<file path="config.mk">
export PLATFORM = asap7
export DESIGN_NAME = alu_result_serializer
export DESIGN_NICKNAME = d
export VERILOG_FILES = /design/src/rtl/alu_pkg.sv /design/src/rtl/alu_result_fifo.sv /design/src/rtl/alu_result_serializer.sv
export SDC_FILE = /design/constraint.sdc
export NUM_CORES = 1
export LEC_CHECK = 0
export BUFFER_PORTS_ARGS = -buffer_cell BUFx4_ASAP7_75t_R
export CAP_MARGIN = 20
export CORE_ASPECT_RATIO = 1.1
export CORE_MARGIN = 1.5
export CORE_UTILIZATION = 40
export CORNER = WC
export CTS_CLUSTER_SIZE = 20
export DETAILED_ROUTE_END_ITERATION = 8
export PLACE_DENSITY = 0.57
export SETUP_SLACK_MARGIN = 50.0
export SLEW_MARGIN = 20
export SYNTH_ARGS = -nofsm -noshare
export SYNTH_HDL_FRONTEND = slang
export SYNTH_HIERARCHICAL = 1
export SYNTH_MINIMUM_KEEP_SIZE = 0
export SYNTH_SLANG_ARGS = --single-unit
</file>
<file path="constraint.sdc">
# times in ps, capacitances in fF
create_clock -name CLK -period 1010 [get_ports CLK]
set_clock_uncertainty 5 [all_clocks]
set_input_delay 202 -clock CLK [delete_from_list [all_inputs] [get_ports CLK]]
set_output_delay 202 -clock CLK [all_outputs]
set_load 2 [all_outputs]
</file>
<file path="src/rtl/alu_pkg.sv">
// Shared definitions for the ALU result path: frame header tag, framer states
// and the byte-count and header helpers used by the serializer.
package alu_pkg;

  localparam logic [3:0] ALU_HDR_TAG = 4'hA;

  typedef enum logic [1:0] {
    IDLE,
    HDR,
    DATA
  } ser_state_t;

  // Number of payload bytes in a frame for a given result width.
  function automatic int BYTES(input int width);
    return width / 8;
  endfunction

  function automatic logic [7:0] aluHeader(input logic carry);
    return {ALU_HDR_TAG, 3'b000, carry};
  endfunction

endpackage

</file>
<file path="src/rtl/alu_result_fifo.sv">
// Small synchronous first-word-fall-through FIFO holding {carry, result} entries.
// Pointers carry one extra wrap bit so full and empty can be told apart.
module alu_result_fifo #(
  parameter int WIDTH = 33,
  parameter int DEPTH = 2
) (
  input  logic             clk,
  input  logic             rst_n,
  input  logic             wr_en,
  input  logic [WIDTH-1:0] din,
  input  logic             rd_en,
  output logic             full,
  output logic             empty,
  output logic [WIDTH-1:0] dout
);

  localparam int AW = $clog2(DEPTH);

  logic [AW:0]      r_wrPtr;
  logic [AW:0]      r_rdPtr;
  logic [WIDTH-1:0] r_mem [DEPTH];
  logic             w_doWrite;
  logic             w_doRead;

  assign empty = (r_wrPtr == r_rdPtr);
  assign full  = (r_wrPtr[AW] != r_rdPtr[AW]) && (r_wrPtr[AW-1:0] == r_rdPtr[AW-1:0]);

  // A write into a full FIFO is legal only when the head leaves on the same edge.
  assign w_doRead  = rd_en && !empty;
  assign w_doWrite = wr_en && (!full || w_doRead);

  assign dout = r_mem[r_rdPtr[AW-1:0]];

  always_ff @(posedge clk) begin
    if (!rst_n) begin
      r_wrPtr <= '0;
      r_rdPtr <= '0;
    end else begin
      if (w_doWrite) r_wrPtr <= r_wrPtr + (AW+1)'(1);
      if (w_doRead)  r_rdPtr <= r_rdPtr + (AW+1)'(1);
    end
  end

  always_ff @(posedge clk) begin
    if (w_doWrite) r_mem[r_wrPtr[AW-1:0]] <= din;
  end

endmodule

</file>
<file path="src/rtl/alu_result_serializer.sv">
// Buffers ALU results and streams each one as a header byte plus result bytes
// (MSB first) over a valid/ready byte interface; overflow drops and flags.
module alu_result_serializer #(
  parameter int OUT_DATA_WIDTH = 32,
  parameter int FIFO_DEPTH     = 2
) (
  input  logic                      CLK,
  input  logic                      RST,
  input  logic [OUT_DATA_WIDTH-1:0] Arith_OUT,
  input  logic                      Carry_OUT,
  input  logic                      Arith_Flag,
  input  logic                      CLR_DROP,
  output logic [7:0]                TX_DATA,
  output logic                      TX_VALID,
  input  logic                      TX_READY,
  output logic                      DROP,
  output logic                      BUSY
);

  import alu_pkg::*;

  localparam int NBYTES = BYTES(OUT_DATA_WIDTH);
  localparam int IDX_W  = (NBYTES > 1) ? $clog2(NBYTES) : 1;
  localparam logic [IDX_W-1:0] LAST_IDX = IDX_W'(NBYTES - 1);

  ser_state_t                r_state;
  ser_state_t                w_nextState;
  logic [OUT_DATA_WIDTH-1:0] r_frame;
  logic [OUT_DATA_WIDTH-1:0] w_nextFrame;
  logic [IDX_W-1:0]          r_idx;
  logic [IDX_W-1:0]          w_nextIdx;
  logic [7:0]                r_txData;
  logic [7:0]                w_nextData;
  logic                      r_txValid;
  logic                      w_nextValid;
  logic                      r_drop;
  logic                      w_pop;
  logic                      w_accept;
  logic                      w_wrEn;
  logic                      w_dropSet;
  logic                      w_fifoFull;
  logic                      w_fifoEmpty;
  logic [OUT_DATA_WIDTH:0]   w_head;

  // Index 0 selects the most significant result byte.
  function automatic logic [7:0] frameByte(input logic [OUT_DATA_WIDTH-1:0] frame,
                                           input logic [IDX_W-1:0] idx);
    return 8'(frame >> (8 * (NBYTES - 1 - int'(idx))));
  endfunction

  assign w_accept  = r_txValid && TX_READY;
  assign w_wrEn    = Arith_Flag && (!w_fifoFull || w_pop);
  assign w_dropSet = Arith_Flag && w_fifoFull && !w_pop;

  alu_result_fifo #(
    .WIDTH (OUT_DATA_WIDTH + 1),
    .DEPTH (FIFO_DEPTH)
  ) u_fifo (
    .clk   (CLK),
    .rst_n (RST),
    .wr_en (w_wrEn),
    .din   ({Carry_OUT, Arith_OUT}),
    .rd_en (w_pop),
    .full  (w_fifoFull),
    .empty (w_fifoEmpty),
    .dout  (w_head)
  );

  always_comb begin
    w_nextState = r_state;
    w_nextFrame = r_frame;
    w_nextIdx   = r_idx;
    w_nextData  = r_txData;
    w_nextValid = r_txValid;
    w_pop       = 1'b0;
    unique case (r_state)
      IDLE: begin
        if (!w_fifoEmpty) begin
          w_pop       = 1'b1;
          w_nextFrame = w_head[OUT_DATA_WIDTH-1:0];
          w_nextData  = aluHeader(w_head[OUT_DATA_WIDTH]);
          w_nextValid = 1'b1;
          w_nextState = HDR;
        end
      end
      HDR: begin
        if (w_accept) begin
          w_nextIdx   = '0;
          w_nextData  = frameByte(r_frame, '0);
          w_nextState = DATA;
        end
      end
      DATA: begin
        if (w_accept) begin
          if (r_idx == LAST_IDX) begin
            // Chain straight into the next frame so there is no idle gap.
            if (!w_fifoEmpty) begin
              w_pop       = 1'b1;
              w_nextFrame = w_head[OUT_DATA_WIDTH-1:0];
              w_nextData  = aluHeader(w_head[OUT_DATA_WIDTH]);
              w_nextState = HDR;
            end else begin
              w_nextValid = 1'b0;
              w_nextData  = 8'h00;
              w_nextState = IDLE;
            end
          end else begin
            w_nextIdx  = r_idx + IDX_W'(1);
            w_nextData = frameByte(r_frame, r_idx + IDX_W'(1));
          end
        end
      end
      default: w_nextState = IDLE;
    endcase
  end

  always_ff @(posedge CLK) begin
    if (!RST) begin
      r_state   <= IDLE;
      r_frame   <= '0;
      r_idx     <= '0;
      r_txData  <= '0;
      r_txValid <= 1'b0;
    end else begin
      r_state   <= w_nextState;
      r_frame   <= w_nextFrame;
      r_idx     <= w_nextIdx;
      r_txData  <= w_nextData;
      r_txValid <= w_nextValid;
    end
  end

  // A new drop on the same edge as a clear request keeps the flag set.
  always_ff @(posedge CLK) begin
    if (!RST)           r_drop <= 1'b0;
    else if (w_dropSet) r_drop <= 1'b1;
    else if (CLR_DROP)  r_drop <= 1'b0;
  end

  assign TX_DATA  = r_txData;
  assign TX_VALID = r_txValid;
  assign DROP     = r_drop;
  assign BUSY     = (r_state != IDLE) || !w_fifoEmpty;

endmodule

</file>
---- After elaboration in Yosys (flattened, before gate mapping) ----
Memory sizes are Yosys's and may differ from the RTL's. A register that Yosys moved wholly into a read port is not among the register bits.
Cells that the tools add are included.
W data, S select, Z words.
word-level totals
  flip-flop bits (word level) ............. 50
  memory bits (writable) .................. 66
  output and inout bits ................... 11
  memories kept ........................... 1
memory list
  memory        words  width  read ports  clocked after Yosys merged registers in  wr ports  line                   text
  u_fifo.r_mem  2      33     1           1                                        1         alu_result_fifo.sv:21  logic [WIDTH-1:0] r_mem [DEPTH];
cells by class
  add/sub/neg operators ................... 4
  equal/unequal tests ..................... 12
  shifts and indexed selects .............. 1
  mux-type cells .......................... 35
  reductions and logical operators ........ 24
operator list
  kind                   number
  $mux W32               3
  $pmux W32 S2           1
  $mux W8                5
  $shr A32 B32 Y8        1
  $pmux W8 S3            1
  $mux W1                14
  $mux W2                7
  $reduce_and A4 Y1      3
  $ne A2 B2 Y1 const B   5
  $reduce_bool A2 Y1     4
  $logic_and A1 B1 Y1    7
  $add A2 B1 Y2 const B  3
  $pmux W2 S3            1
  $reduce_and A5 Y1      1
  $eq A2 B2 Y1 const B   2
  $pmux W1 S2            2
  $pmux W2 S2            1
  $logic_not A1 Y1       3
  $logic_or A1 B1 Y1     3
  $reduce_and A3 Y1      1
  $reduce_bool A3 Y1     1
  $sub A2 B2 Y3 const A  1
  $eq A2 B1 Y1 const B   1
  $eq A2 B2 Y1           1
  4 further kinds        4

---- Longest topological paths before layout ----
Gate-level depths: netlist of run 1.
  depth in word-level cells ............... 10
  gate-level depth with buffers ........... 14
  mapped depth without buffers ............ 10

---- Hierarchy ----
The synthesis of run 1 kept the hierarchy.
modules (own cells, without submodules)
  module                 times used  cells each  area an instance (um2)  seq. area each (um2)
  alu_result_fifo        1           371         51.817                  20.704
  alu_result_serializer  1           277         34.380                  13.414

---- Worst setup path after synthesis of run 1 ----
No wires, ideal clock.
  path kind ............................... register to register
  start ................................... reg u_fifo.r_wrPtr[1]
  end ..................................... mem u_fifo.r_mem[1][10]
  library setup time ...................... 28.4 ps
  data arrival time ....................... 581.8 ps
  path slack .............................. 394.8 ps
  stages on the path, launching flop included .. 13
  path buffers ............................ 3
  period minus slack after synthesis ...... 615.2 ps
  cells stage by stage .................... DFFHQNx1 XNOR2x2 AND2x2 INVx1 AND2x2 OAI21x1 INVx2 BUFx3 BUFx3 NOR2x1 NAND2x1 BUFx2 AO22x2
on the way
  longest elaborated chain between the ends .. 10
  elaborated cells between the ends (all ways) .. 16
RTL lines
  item                                                       line                                                      text
  start, declared                                            alu_result_fifo.sv:19                                     logic [AW:0] r_wrPtr;
  start signal, assigned                                     alu_result_fifo.sv:39                                     if (w_doWrite) r_wrPtr <= r_wrPtr + (AW+1)'(1);
  $eq A2 B2 Y1 (*)                                           alu_result_fifo.sv:25                                     assign empty = (r_wrPtr == r_rdPtr);
  net w_fifoEmpty                                            alu_result_serializer.sv:42                               logic w_fifoEmpty;
  $mux W1 (*)                                                alu_result_serializer.sv:78, alu_result_serializer.sv:97
  $mux W1                                                    alu_result_serializer.sv:95                               if (r_idx == LAST_IDX) begin
  $mux W1                                                    alu_result_serializer.sv:94                               if (w_accept) begin
  $pmux W1 S2 (*)                                            alu_result_serializer.sv:76                               unique case (r_state)
  net w_pop                                                  alu_result_serializer.sv:37                               logic w_pop;
  $logic_or A1 B1 Y1 or $logic_and A1 B1 Y1 (tied branches)  alu_result_serializer.sv:52, alu_result_fifo.sv:29
  $logic_and A1 B1 Y1 or $logic_or A1 B1 Y1 (tied branches)  alu_result_serializer.sv:52, alu_result_fifo.sv:30
  $logic_and A1 B1 Y1 (*)                                    alu_result_fifo.sv:30                                     assign w_doWrite = wr_en && (!full || w_doRead);
  $mux W1 (*)                                                alu_result_fifo.sv:45                                     if (w_doWrite) r_mem[r_wrPtr[AW-1:0]] <= din;
  $mux W1 (not written as such) (*)                          alu_result_fifo.sv:45
  end, declared                                              alu_result_fifo.sv:21
Mark *: on every way through the listed nets, which the timed path passes. The rest lies on a longest branch.

---- Worst setup path in the final report of run 1 ----
  start ................................... reg u_fifo.r_wrPtr[0]
  end ..................................... mem u_fifo.r_mem[1][4]
on the way
  longest elaborated chain between the ends .. 10
  elaborated cells between the ends (all ways) .. 16
RTL lines
  item                               line                                                      text
  $eq A2 B2 Y1 (*)                   alu_result_fifo.sv:25
  net w_fifoEmpty                    alu_result_serializer.sv:42
  $mux W1 (*)                        alu_result_serializer.sv:78, alu_result_serializer.sv:97
  $mux W1                            alu_result_serializer.sv:95
  $mux W1                            alu_result_serializer.sv:94
  $pmux W1 S2 (*)                    alu_result_serializer.sv:76
  $logic_or A1 B1 Y1 (*)             alu_result_serializer.sv:52                               assign w_wrEn = Arith_Flag && (!w_fifoFull || w_pop);
  $logic_and A1 B1 Y1 (*)            alu_result_serializer.sv:52
  net w_wrEn                         alu_result_serializer.sv:39                               logic w_wrEn;
  $logic_and A1 B1 Y1 (*)            alu_result_fifo.sv:30
  $mux W1 (*)                        alu_result_fifo.sv:45
  $mux W1 (not written as such) (*)  alu_result_fifo.sv:45
Marked as above.

==> flow_metrics.py, run 1 <==
metrics = {
    "yosys": {
        "synth_largest_area_cell": "DFFHQNx1",
        "ys_types": 35,
        "synth_area_um2": 86.2,
        "synthCells": 648,
        "synth_top_cells_by_area": "DFFHQNx1 40%, NAND2x1 10%, OAI22x1 5.4%, OA21x2 5.1%, AO22x2 5.1%",
        "synth_warnings": 33,
        "ys_ff_latch": 117,
        "ys_seq_area_frac": 0.396,
        "syn_area_per_cell_um2": 0.133,
        "syn_nets": 686,
        "netlist.area_leader.share": 0.396,
    },
    "sta": {
        "min_period_ps": 835,
        "fmax_mhz": 1200,
        "setup_tns_ps": 0,
        "finalHoldViolations": 0,
        "rsz0062_at_grt": "false",
        "report.final.slew_viol_count": 0,
        "post-route-period-util": 0.827,
        "relSlewSlack": 0.273,
        "report.final.setup_viol": 0,
        "tightest_slew_ps": 233,
    },
    "floorplan": {
        "fp-row-count": 56,
        "pin_count": 49,
        "fp.dieW_um": 17.0,
        "dieArea_um2": 313,
        "die_y_um": 18.4,
        "core_um2": 211,
        "initial_core_util": 0.409,
    },
    "clock_network": {
        "cts.htree.levels": 4,
        "cts_num_sinks": 117,
        "worstSkewPairLatency_ps": 121,
        "cts_root_buf": "BUFx4",
        "cts.clk_slew.worst_paths_ps": 21,
        "cts_made_buffers": 17,
        "clockBufferDepth": 2,
        "post-cts-setup-buffers": 0,
        "cts_tree": "done",
        "hold_buffers": 0,
        "cts_resized": 0,
    },
    "power": {
        "internal_power_mw": 0.389,
        "p_sw_mw": 0.158,
        "seq_power_share": 0.405,
        "swShare": 0.289,
        "ir_drop_mv": 1.70,
        "combPwrFrac": 0.342,
        "leakagePower_nw": 1100,
        "clkPwrFrac": 0.253,
        "powerDensity_nw_per_um2": 5860,
    },
    "setup_path": {
        "critPathKind": "register to register",
        "reg2reg_to": "u_fifo/r_mem[1][4]",
        "ff2ff_setup_slack_ps": 175,
        "worstPathMaxFanout": 38,
        "arrival_ps": 940,
        "worstSetupStartpointType": "register",
        "cp-end-kind": "register",
        "r2r_start": "u_fifo/r_wrPtr[0]",
        "critPathRequiredTime_ps": 1115,
        "reg2regPathDepth": 11,
    },
    "detailed_routing": {
        "drtIter0Drc": 150,
        "num_vias": 5358,
        "dr_wl_m4_um": 118,
        "viasPerCell": 6.99,
        "antenna_violating_nets_post_route": 0,
        "drc_errors": 0,
        "wl_um": 1630,
        "wl_m3_um": 786,
        "first_pass_iters": 4,
        "wl_m2_um": 674,
        "wl_per_cell_um": 2.13,
    },
    "min_path": {
        "min_path_type": "register to register",
        "min_from": "u_fifo/r_mem[0][3]",
        "min_path_cells": 1,
        "worstHoldEndpoint": "u_fifo/r_mem[0][3]",
    },
    "grt": {
        "grt_pass1_wl_um": 2580,
        "grt_max_degree": 52,
        "overflow": 0,
        "track_usage": 0.0646,
        "grt_pass1_vias": 4960,
    },
    "placement": {
        "routabilityCongestion": 0.565,
        "hpwl_um": 1120,
        "io_buffers": 48,
    },
    "layout": {
        "multi_input_area_um2": 40.5,
        "area_growth_pct": 8.41,
        "utilization": 0.444,
        "insertedDiodeCount": 0,
        "nNetsFinal": 681,
        "drive_above_1_share": 0.375,
        "regArea_um2": 34.1,
        "fill_cells": 1057,
    },
    "run": {
        "maxCapViolCount": 0,
    },
    "status": {
        "status": "finished, final reports clean",
    },
}
-- final cells by class --
type | instances | area share
clock buffers | 28 | 0.0623
clock inverters | 2 | 0.00187
inverters | 76 | 0.0367
multi-input cells | 372 | 0.434
flip-flops and latches | 117 | 0.365
well taps | 112 | 0.0350
repair buffers | 59 | 0.0652
-- worst max-delay path, cell delays in order (launching register included) --
cell	delay [ps]
DFFHQNx1	126
XNOR2x2	74
AND2x2	37
INVx1	24
AND2x2	43
OAI21x1	25
INVx2	69
OA21x2	59
BUFx2	114
INVx1	64
AO211x2	103
AO22x2	62
-- cell usage in the layout (no fill, tap or decap), types with 2 or more instances in the layout --
| master | count |
|---|---|
| AO22x1 | 3 |
| NAND2x1 | 101 |
| OR2x2 | 18 |
| XNOR2x2 | 2 |
| INVx1 | 71 |
| INVx3 | 3 |
| AO32x1 | 11 |
| NOR2x1 | 4 |
| AOI211x1 | 3 |
| BUFx2 | 6 |
| AO221x1 | 7 |
| OA21x2 | 43 |
| INVx2 | 3 |
| AO21x1 | 2 |
| BUFx24 | 2 |
| BUFx3 | 4 |
| OAI22x1 | 32 |
| OR3x1 | 3 |
| OAI21x1 | 3 |
| BUFx4 | 49 |
| AND4x1 | 5 |
| DFFHQNx1 | 116 |
| AO22x2 | 30 |
| AND2x2 | 9 |
| AO211x2 | 2 |
| OA31x2 | 5 |
| AND3x1 | 46 |
| BUFx10 | 25 |
| OA211x2 | 36 |
-- metrics by stage --
stage	total power, mW	hold slack (ps)	cell area [µm²]	std cells	worst slack [ps]
finish	0.548	75.6	93.4	766	175
global placement	0.411	75.2	86.8	732	163
floorplan	0.407	72.8	86.2	648	395
detailed placement	0.412	75.8	87.0	734	152
CTS	0.549	76.0	93.0	764	140
global route	0.567	77.8	93.4	766	145
-- power by group through the flow --
| stage | Sequential [mW] | Clock, mW | Combinational, mW |
|---|---|---|---|
| after floorplan | 0.218 | 0 | 0.189 |
| after global placement | 0.226 | 0 | 0.185 |
| after detailed placement | 0.226 | 0 | 0.186 |
| after CTS | 0.223 | 0.140 | 0.187 |
| after global routing | 0.225 | 0.144 | 0.198 |
| final | 0.222 | 0.139 | 0.187 |
-- sequential cells by signal, summed over array words and instances, names as in the netlist, named ones only --
signal          cells
DROP                1
TX_DATA             8
TX_VALID            1
r_frame            32
r_idx               2
r_state             2
u_fifo/r_mem       66
u_fifo/r_rdPtr      2
u_fifo/r_wrPtr      2
-- cell usage after synthesis --
master    instances
DFFHQNx1        117
AO221x1           7
AO32x1           11
AO22x1            3
AO21x1            2
AND2x4            1
OA31x2            5
OR4x1             1
INVx3             2
OR2x2            18
AOI21x1           1
AOI211x1          3
OAI22x1          32
BUFx12f           6
BUFx3            20
AO211x2           2
XOR2x2            1
AO22x2           30
OAI21x1           3
BUFx2            48
XNOR2x2           2
NAND2x1         101
AND3x2            1
INVx2             3
OA22x2            1
BUFx6f            9
NOR2x1            4
OR3x1             3
OA21x2           43
OA211x2          36
AND4x1            5
AND3x1           46
AND2x2            9
INVx1            71
NOR2x2            1
-- logic make-up (layout without fill, tap and decap cells) --
kind of cell	Yosys count	in the layout	synth area share
AND/OR/NAND/NOR	190	190	0.195
AO/OA/AOI/OAI	179	179	0.269
buffers and inverters	159	165	0.134
flip-flops	117	117	0.396
XOR/XNOR	3	3	0.00558
-- layer usage --
layer	global-route usage	vias up	part of all wire
M1	-	2173	-
M2	0.148	2884	0.41
M3	0.125	255	0.48
M4	0.0242	46	0.072
M5	0.0187	0	0.030
M6	0	0	0
M7	0	-	0
-- worst max path at each step --
stage                      startpoint             endpoint  slack [ps]  depth (start not counted)
floorplan           u_fifo/r_wrPtr[1]  u_fifo/r_mem[1][10]         395                         12
global placement    u_fifo/r_wrPtr[0]  u_fifo/r_mem[0][29]         163                         11
detailed placement  u_fifo/r_wrPtr[0]  u_fifo/r_mem[0][29]         152                         11
CTS                 u_fifo/r_wrPtr[0]  u_fifo/r_mem[0][26]         140                         11
global route        u_fifo/r_wrPtr[0]  u_fifo/r_mem[1][11]         145                         11
finish              u_fifo/r_wrPtr[0]   u_fifo/r_mem[1][4]         175                         11
Note: power is estimated with default switching activity, not from simulation.
==> run 2: changes to the inputs <==
--- a/config.mk
+++ b/config.mk
@@ -13,7 +13,7 @@
 export CORNER = WC
 export CTS_CLUSTER_SIZE = 20
 export DETAILED_ROUTE_END_ITERATION = 8
-export PLACE_DENSITY = 0.57
+export PLACE_DENSITY = 0.59
 export SETUP_SLACK_MARGIN = 50.0
 export SLEW_MARGIN = 20
 export SYNTH_ARGS = -nofsm -noshare
==> constraint.sdc (replaced) <==
# times in ps, capacitances in fF
create_clock -name CLK -period 680 [get_ports CLK]
set_clock_uncertainty 5 [all_clocks]
set_input_delay 136 -clock CLK [delete_from_list [all_inputs] [get_ports CLK]]
set_output_delay 136 -clock CLK [all_outputs]
set_load 2 [all_outputs]
==> run 2 against run 1 <==
- wire length rose by 1.4%
- critical path type unchanged
- sequential power rose by 47%
- highest routed layer unchanged
- largest cell class unchanged
- cell area rose by 0.45%
- power rose by 47%
- final cell count rose by 1.3%
==> flow_metrics.py, run 2 (same netlist as run 1, synthesis figures left out) <==
metrics = {
    "sta": {
        "fmax_mhz": 1650,
        "post-route-period-util": 0.892,
        "relSlewSlack": 0.295,
        "rsz0062_at_grt": "false",
        "report.final.slew_viol_count": 0,
        "setup_tns_ps": 0,
        "min_period_ps": 607,
        "finalHoldViolations": 0,
        "report.final.setup_viol": 0,
        "tightest_slew_ps": 226,
    },
    "layout": {
        "nNetsFinal": 689,
        "final_cell_count_no_fill": 776,
        "final_common_cell": "DFFHQNx1",
        "final_design_area_no_fill_um2": 93.9,
        "area_growth_pct": 8.90,
        "insertedDiodeCount": 0,
        "final_cell_mix": "116 x DFFHQNx1, 101 x NAND2x1, 71 x INVx1, 49 x BUFx4, 46 x AND3x1",
        "largest_reg_flops": 66,
        "drive_above_1_share": 0.384,
    },
    "setup_path": {
        "reg2regPathDepth": 11,
        "worstSetupStartpointType": "register",
        "reg2reg_to": "u_fifo/r_mem[0][28]",
        "worstSetupStartpoint": "u_fifo/r_rdPtr[1]",
        "cp-end-kind": "register",
        "arrival_ps": 710,
        "critPathCapture": "u_fifo/r_mem[0][28]",
        "worstPathMaxFanout": 15,
        "r2r_start": "u_fifo/r_rdPtr[1]",
        "critPathKind": "register to register",
        "ff2ff_setup_slack_ps": 73,
        "critPathRequiredTime_ps": 783,
    },
    "clock_network": {
        "cts_made_buffers": 17,
        "cts.htree.levels": 4,
        "cts_num_sinks": 117,
        "cts.clk_slew.worst_paths_ps": 21,
        "clockBufferDepth": 2,
        "hold_buffers": 0,
        "cts_root_buf": "BUFx4",
        "worstSkewPairLatency_ps": 123,
        "cts_tree": "done",
    },
    "placement": {
        "hpwl_um": 1130,
        "dpl_cell_area_um2": 87.6,
        "routabilityCongestion": 0.544,
        "io_buffers": 48,
        "dp_cells": 741,
    },
    "power": {
        "ir_drop_mv": 2.36,
        "p_sw_mw": 0.237,
        "leakagePower_nw": 1100,
        "combPwrFrac": 0.352,
        "internal_power_mw": 0.566,
        "clkPwrFrac": 0.241,
        "powerDensity_nw_per_um2": 8560,
        "seq_power_share": 0.407,
        "swShare": 0.294,
    },
    "grt": {
        "grt_max_degree": 52,
        "grt_pass1_vias": 5240,
        "overflow": 0,
        "track_usage": 0.0662,
        "grt_pass1_wl_um": 2670,
    },
    "floorplan": {
        "core_um2": 211,
        "fp.dieW_um": 17.0,
        "pin_count": 49,
        "fp-row-count": 56,
        "dieArea_um2": 313,
        "initial_core_util": 0.409,
        "die_y_um": 18.4,
    },
    "status": {
        "status": "finished, final reports clean",
    },
    "detailed_routing": {
        "num_vias": 5508,
        "wl_per_cell_um": 2.13,
        "viasPerCell": 7.10,
        "wl_um": 1650,
        "antenna_violating_nets_post_route": 0,
        "drc_errors": 0,
        "first_pass_iters": 3,
        "drtIter0Drc": 114,
    },
    "run": {
        "maxCapViolCount": 0,
    },
    "min_path": {
        "min_path_type": "primary input to register",
    },
}
[run 2: metal layers]
| layer | part of all wire | wire length, µm | up-vias | global-route usage |
|---|---|---|---|---|
| M7 | 0 | 0 | - | 0 |
| M6 | 0 | 0 | 0 | 0 |
| M2 | 0.42 | 688 | 3036 | 0.151 |
| M1 | - | - | 2194 | - |
| M3 | 0.48 | 799 | 231 | 0.129 |
| M5 | 0.032 | 53 | 0 | 0.0213 |
| M4 | 0.067 | 110 | 47 | 0.0220 |
[run 2: timing repair]
item,CTS,global route
resized for setup,6,5
cloned,1,0
setup buffers,2,0
endpoints found under the setup margin,65,23
[run 2: layout make-up]
| type | instances | area, µm² |
|---|---|---|
| multi-input combinational | 373 | 40.8 |
| clock inverter | 3 | 0.219 |
| sequential | 117 | 34.1 |
| inverter | 76 | 3.44 |
| timing repair buffer | 66 | 6.56 |
| tap | 112 | 3.27 |
| fill | 1089 | 117 |
| clock buffer | 29 | 5.48 |
[run 2: worst min path at each step]
stage / from / end / slack (ps) / cells after the start
4_1_cts: Arith_OUT[29] / u_fifo/r_mem[0][29] / 56 / 3
6_report: Arith_OUT[6] / u_fifo/r_mem[0][6] / 57 / 3
3_3_place_gp: u_fifo/r_mem[0][22] / u_fifo/r_mem[0][22] / 75 / 1
2_1_floorplan: u_fifo/r_mem[0][0] / u_fifo/r_mem[0][0] / 73 / 1
5_1_grt: Arith_OUT[7] / u_fifo/r_mem[0][7] / 49 / 3
3_5_place_dp: u_fifo/r_mem[0][30] / u_fifo/r_mem[0][30] / 76 / 1
[run 2: power by group through the flow]
stage | Clock [mW] | Combinational [mW] | Sequential [mW]
2_1_floorplan | 0 | 0.280 | 0.324
3_3_place_gp | 0 | 0.278 | 0.333
3_5_place_dp | 0 | 0.281 | 0.334
4_1_cts | 0.196 | 0.284 | 0.328
5_1_grt | 0.202 | 0.300 | 0.331
6_report | 0.194 | 0.283 | 0.327
[run 2: critical path, stage by stage, from the launching register on]
cell and delay [ps]:
DFFHQNx1 84, XNOR2x2 70, AND2x2 43, INVx1 25
AND2x2 43, OAI21x1 27, INVx3 41, OA21x2 51
AND2x4 52, OA31x2 65, BUFx4f 53, OAI22x1 26
[run 2: stage by stage]
step                      setup slack (ps)  total power, mW   util  hold slack (ps)
after floorplan                       64.8            0.604      -             72.8
after global placement                34.8            0.612  0.416             75.1
after detailed placement              23.4            0.614  0.416             75.5
after CTS                             71.3            0.807  0.445             55.7
after global routing                  49.8            0.833  0.446             49.3
final                                 73.2            0.804  0.446             56.8
==> run 3: changes to the inputs <==
--- a/config.mk
+++ b/config.mk
@@ -14,6 +14,7 @@
 export CTS_CLUSTER_SIZE = 20
 export DETAILED_ROUTE_END_ITERATION = 8
 export PLACE_DENSITY = 0.59
+export RECOVER_POWER = 25
 export SETUP_SLACK_MARGIN = 50.0
 export SLEW_MARGIN = 20
 export SYNTH_ARGS = -nofsm -noshare
==> run 3 against run 2 <==
- sequential share of layout area barely moved
- maximum frequency barely moved
- flip-flop and latch count did not move
- via count barely moved
- global-route usage did not move
- register-to-register slack barely moved
- hold slack barely moved
- power barely moved
- count of clock-buffer cells in the layout did not move
- critical path type unchanged
- largest cell class unchanged
- highest routed layer unchanged
==> flow_metrics.py, run 3 (same netlist as run 1, synthesis figures left out) <==
metrics = {
    "layout": {
        "drive_above_1_share": 0.381,
        "final_cell_count_no_fill": 776,
        "regArea_um2": 34.1,
        "insertedDiodeCount": 0,
        "fill_cells": 1090,
        "final_cell_mix": "116 x DFFHQNx1, 101 x NAND2x1, 73 x INVx1, 49 x BUFx4, 46 x AND3x1",
        "area_growth_pct": 8.81,
        "multi_input_area_um2": 40.8,
        "final_common_cell": "DFFHQNx1",
        "nNetsFinal": 689,
        "largest_reg_flops": 66,
    },
    "sta": {
        "relSlewSlack": 0.0706,
        "min_period_ps": 607,
        "post-route-period-util": 0.892,
        "rsz0062_at_grt": "false",
        "setup_tns_ps": 0,
        "finalHoldViolations": 0,
        "tightest_slew_ps": 297,
        "fmax_mhz": 1650,
        "report.final.slew_viol_count": 0,
        "report.final.setup_viol": 0,
    },
    "min_path": {
        "min_path_cells": 3,
        "min_from": "Arith_OUT[6]",
        "worstHoldEndpoint": "u_fifo/r_mem[0][6]",
        "min_path_type": "primary input to register",
    },
    "detailed_routing": {
        "antenna_violating_nets_post_route": 0,
        "drtIter0Drc": 114,
        "wl_um": 1650,
        "num_vias": 5504,
        "viasPerCell": 7.09,
        "first_pass_iters": 3,
        "wl_per_cell_um": 2.13,
        "drc_errors": 0,
    },
    "clock_network": {
        "hold_buffers": 0,
        "cts_tree": "done",
        "cts.htree.levels": 4,
        "worstSkewPairLatency_ps": 123,
        "cts.clk_slew.worst_paths_ps": 21,
        "cts_num_sinks": 117,
        "cts_made_buffers": 17,
        "clockBufferDepth": 2,
        "cts_root_buf": "BUFx4",
    },
    "setup_path": {
        "cp-end-kind": "register",
        "r2r_start": "u_fifo/r_rdPtr[1]",
        "worstSetupStartpointType": "register",
        "arrival_ps": 712,
        "reg2reg_to": "u_fifo/r_mem[0][13]",
        "critPathKind": "register to register",
        "critPathRequiredTime_ps": 785,
        "reg2regPathDepth": 11,
        "worstSetupStartpoint": "u_fifo/r_rdPtr[1]",
        "worstPathMaxFanout": 15,
        "ff2ff_setup_slack_ps": 73,
    },
    "grt": {
        "grt.m4_usage": 0.0220,
        "grt_use_m2": 0.151,
        "overflow": 0,
        "track_usage": 0.0662,
        "grt_pass1_vias": 5240,
        "grt_max_degree": 52,
        "use_m3": 0.129,
        "grt_pass1_wl_um": 2670,
        "grt.busiest_layer": "M2",
    },
    "run": {
        "maxCapViolCount": 0,
    },
    "power": {
        "swShare": 0.294,
        "clkPwrFrac": 0.241,
        "internal_power_mw": 0.567,
        "combPwrFrac": 0.353,
        "p_sw_mw": 0.236,
        "seq_power_share": 0.406,
        "ir_drop_mv": 2.32,
        "powerDensity_nw_per_um2": 8570,
        "leakagePower_nw": 1100,
    },
    "status": {
        "status": "finished, final reports clean",
    },
    "floorplan": {
        "initial_core_util": 0.409,
        "core_um2": 211,
        "fp-row-count": 56,
        "fp.dieW_um": 17.0,
        "pin_count": 49,
        "dieArea_um2": 313,
        "die_y_um": 18.4,
    },
    "placement": {
        "hpwl_um": 1130,
        "routabilityCongestion": 0.544,
        "io_buffers": 48,
        "dp_cells": 741,
    },
}
==> run 3: cell count changes in the layout (fill, tap and decap cells not counted) <==
cell,change
BUFx3,-1
INVx3,-2
INVx1,+2
BUFx2,+1
==> run 3: cell type report <==
class / count / share of cell area
clock buffers: 29 / 0.0584
clock inverters: 3 / 0.00233
inverters: 76 / 0.0361
multi-input cells: 373 / 0.434
flip-flops and latches: 117 / 0.364
well taps: 112 / 0.0348
repair buffers: 66 / 0.0698
==> run 3: worst max path at each step <==
stage                                      to  slack (ps)  cells past startpoint
after floorplan           u_fifo/r_mem[1][10]          65                     12
after global placement     u_fifo/r_mem[1][9]          35                     10
after detailed placement   u_fifo/r_mem[1][8]          23                     10
after CTS                 u_fifo/r_mem[0][13]          71                     11
after global routing      u_fifo/r_mem[0][13]          51                     11
final                     u_fifo/r_mem[0][13]          73                     11
==> run 3: metrics by stage <==
| stage | total power [mW] | setup slack [ps] | hold slack (ps) | utilization | cell area, µm² |
|---|---|---|---|---|---|
| 2_1_floorplan | 0.604 | 64.8 | 72.8 | - | 86.2 |
| 5_1_grt | 0.833 | 50.6 | 49.3 | 0.445 | 93.8 |
| 6_report | 0.804 | 73.4 | 56.8 | 0.445 | 93.8 |
| 4_1_cts | 0.807 | 71.3 | 55.7 | 0.445 | 93.7 |
| 3_5_place_dp | 0.614 | 23.4 | 75.5 | 0.416 | 87.6 |
| 3_3_place_gp | 0.612 | 34.8 | 75.1 | 0.416 | 87.6 |
==> run 3: power by group through the flow <==
stage / sequential (mW) / clock (mW) / combinational, mW
finish: 0.327 / 0.194 / 0.284
global route: 0.331 / 0.202 / 0.301
CTS: 0.328 / 0.196 / 0.284
detailed placement: 0.334 / 0 / 0.281
global placement: 0.333 / 0 / 0.278
floorplan: 0.324 / 0 / 0.280
==> run 3: worst max-delay path: stages (launching register included) <==
cell and delay (ps):
DFFHQNx1 84, XNOR2x2 70, AND2x2 43, INVx1 25
AND2x2 43, OAI21x1 27, INVx3 40, OA21x2 51
AND2x4 52, OA31x2 65, BUFx4f 55, OAI22x1 26
==> run 3: per-layer routing <==
layer	part of all wire	routed length [µm]
M6	0	0
M2	0.42	688
M5	0.032	53
M3	0.48	799
M4	0.066	109
M7	0	0
==> run 3: what timing repair did <==
action,CTS,global route
hold endpoints to repair,0,0
gates cloned,1,0
setup endpoints to repair,65,23
setup buffers,2,0
gates resized for setup,6,5
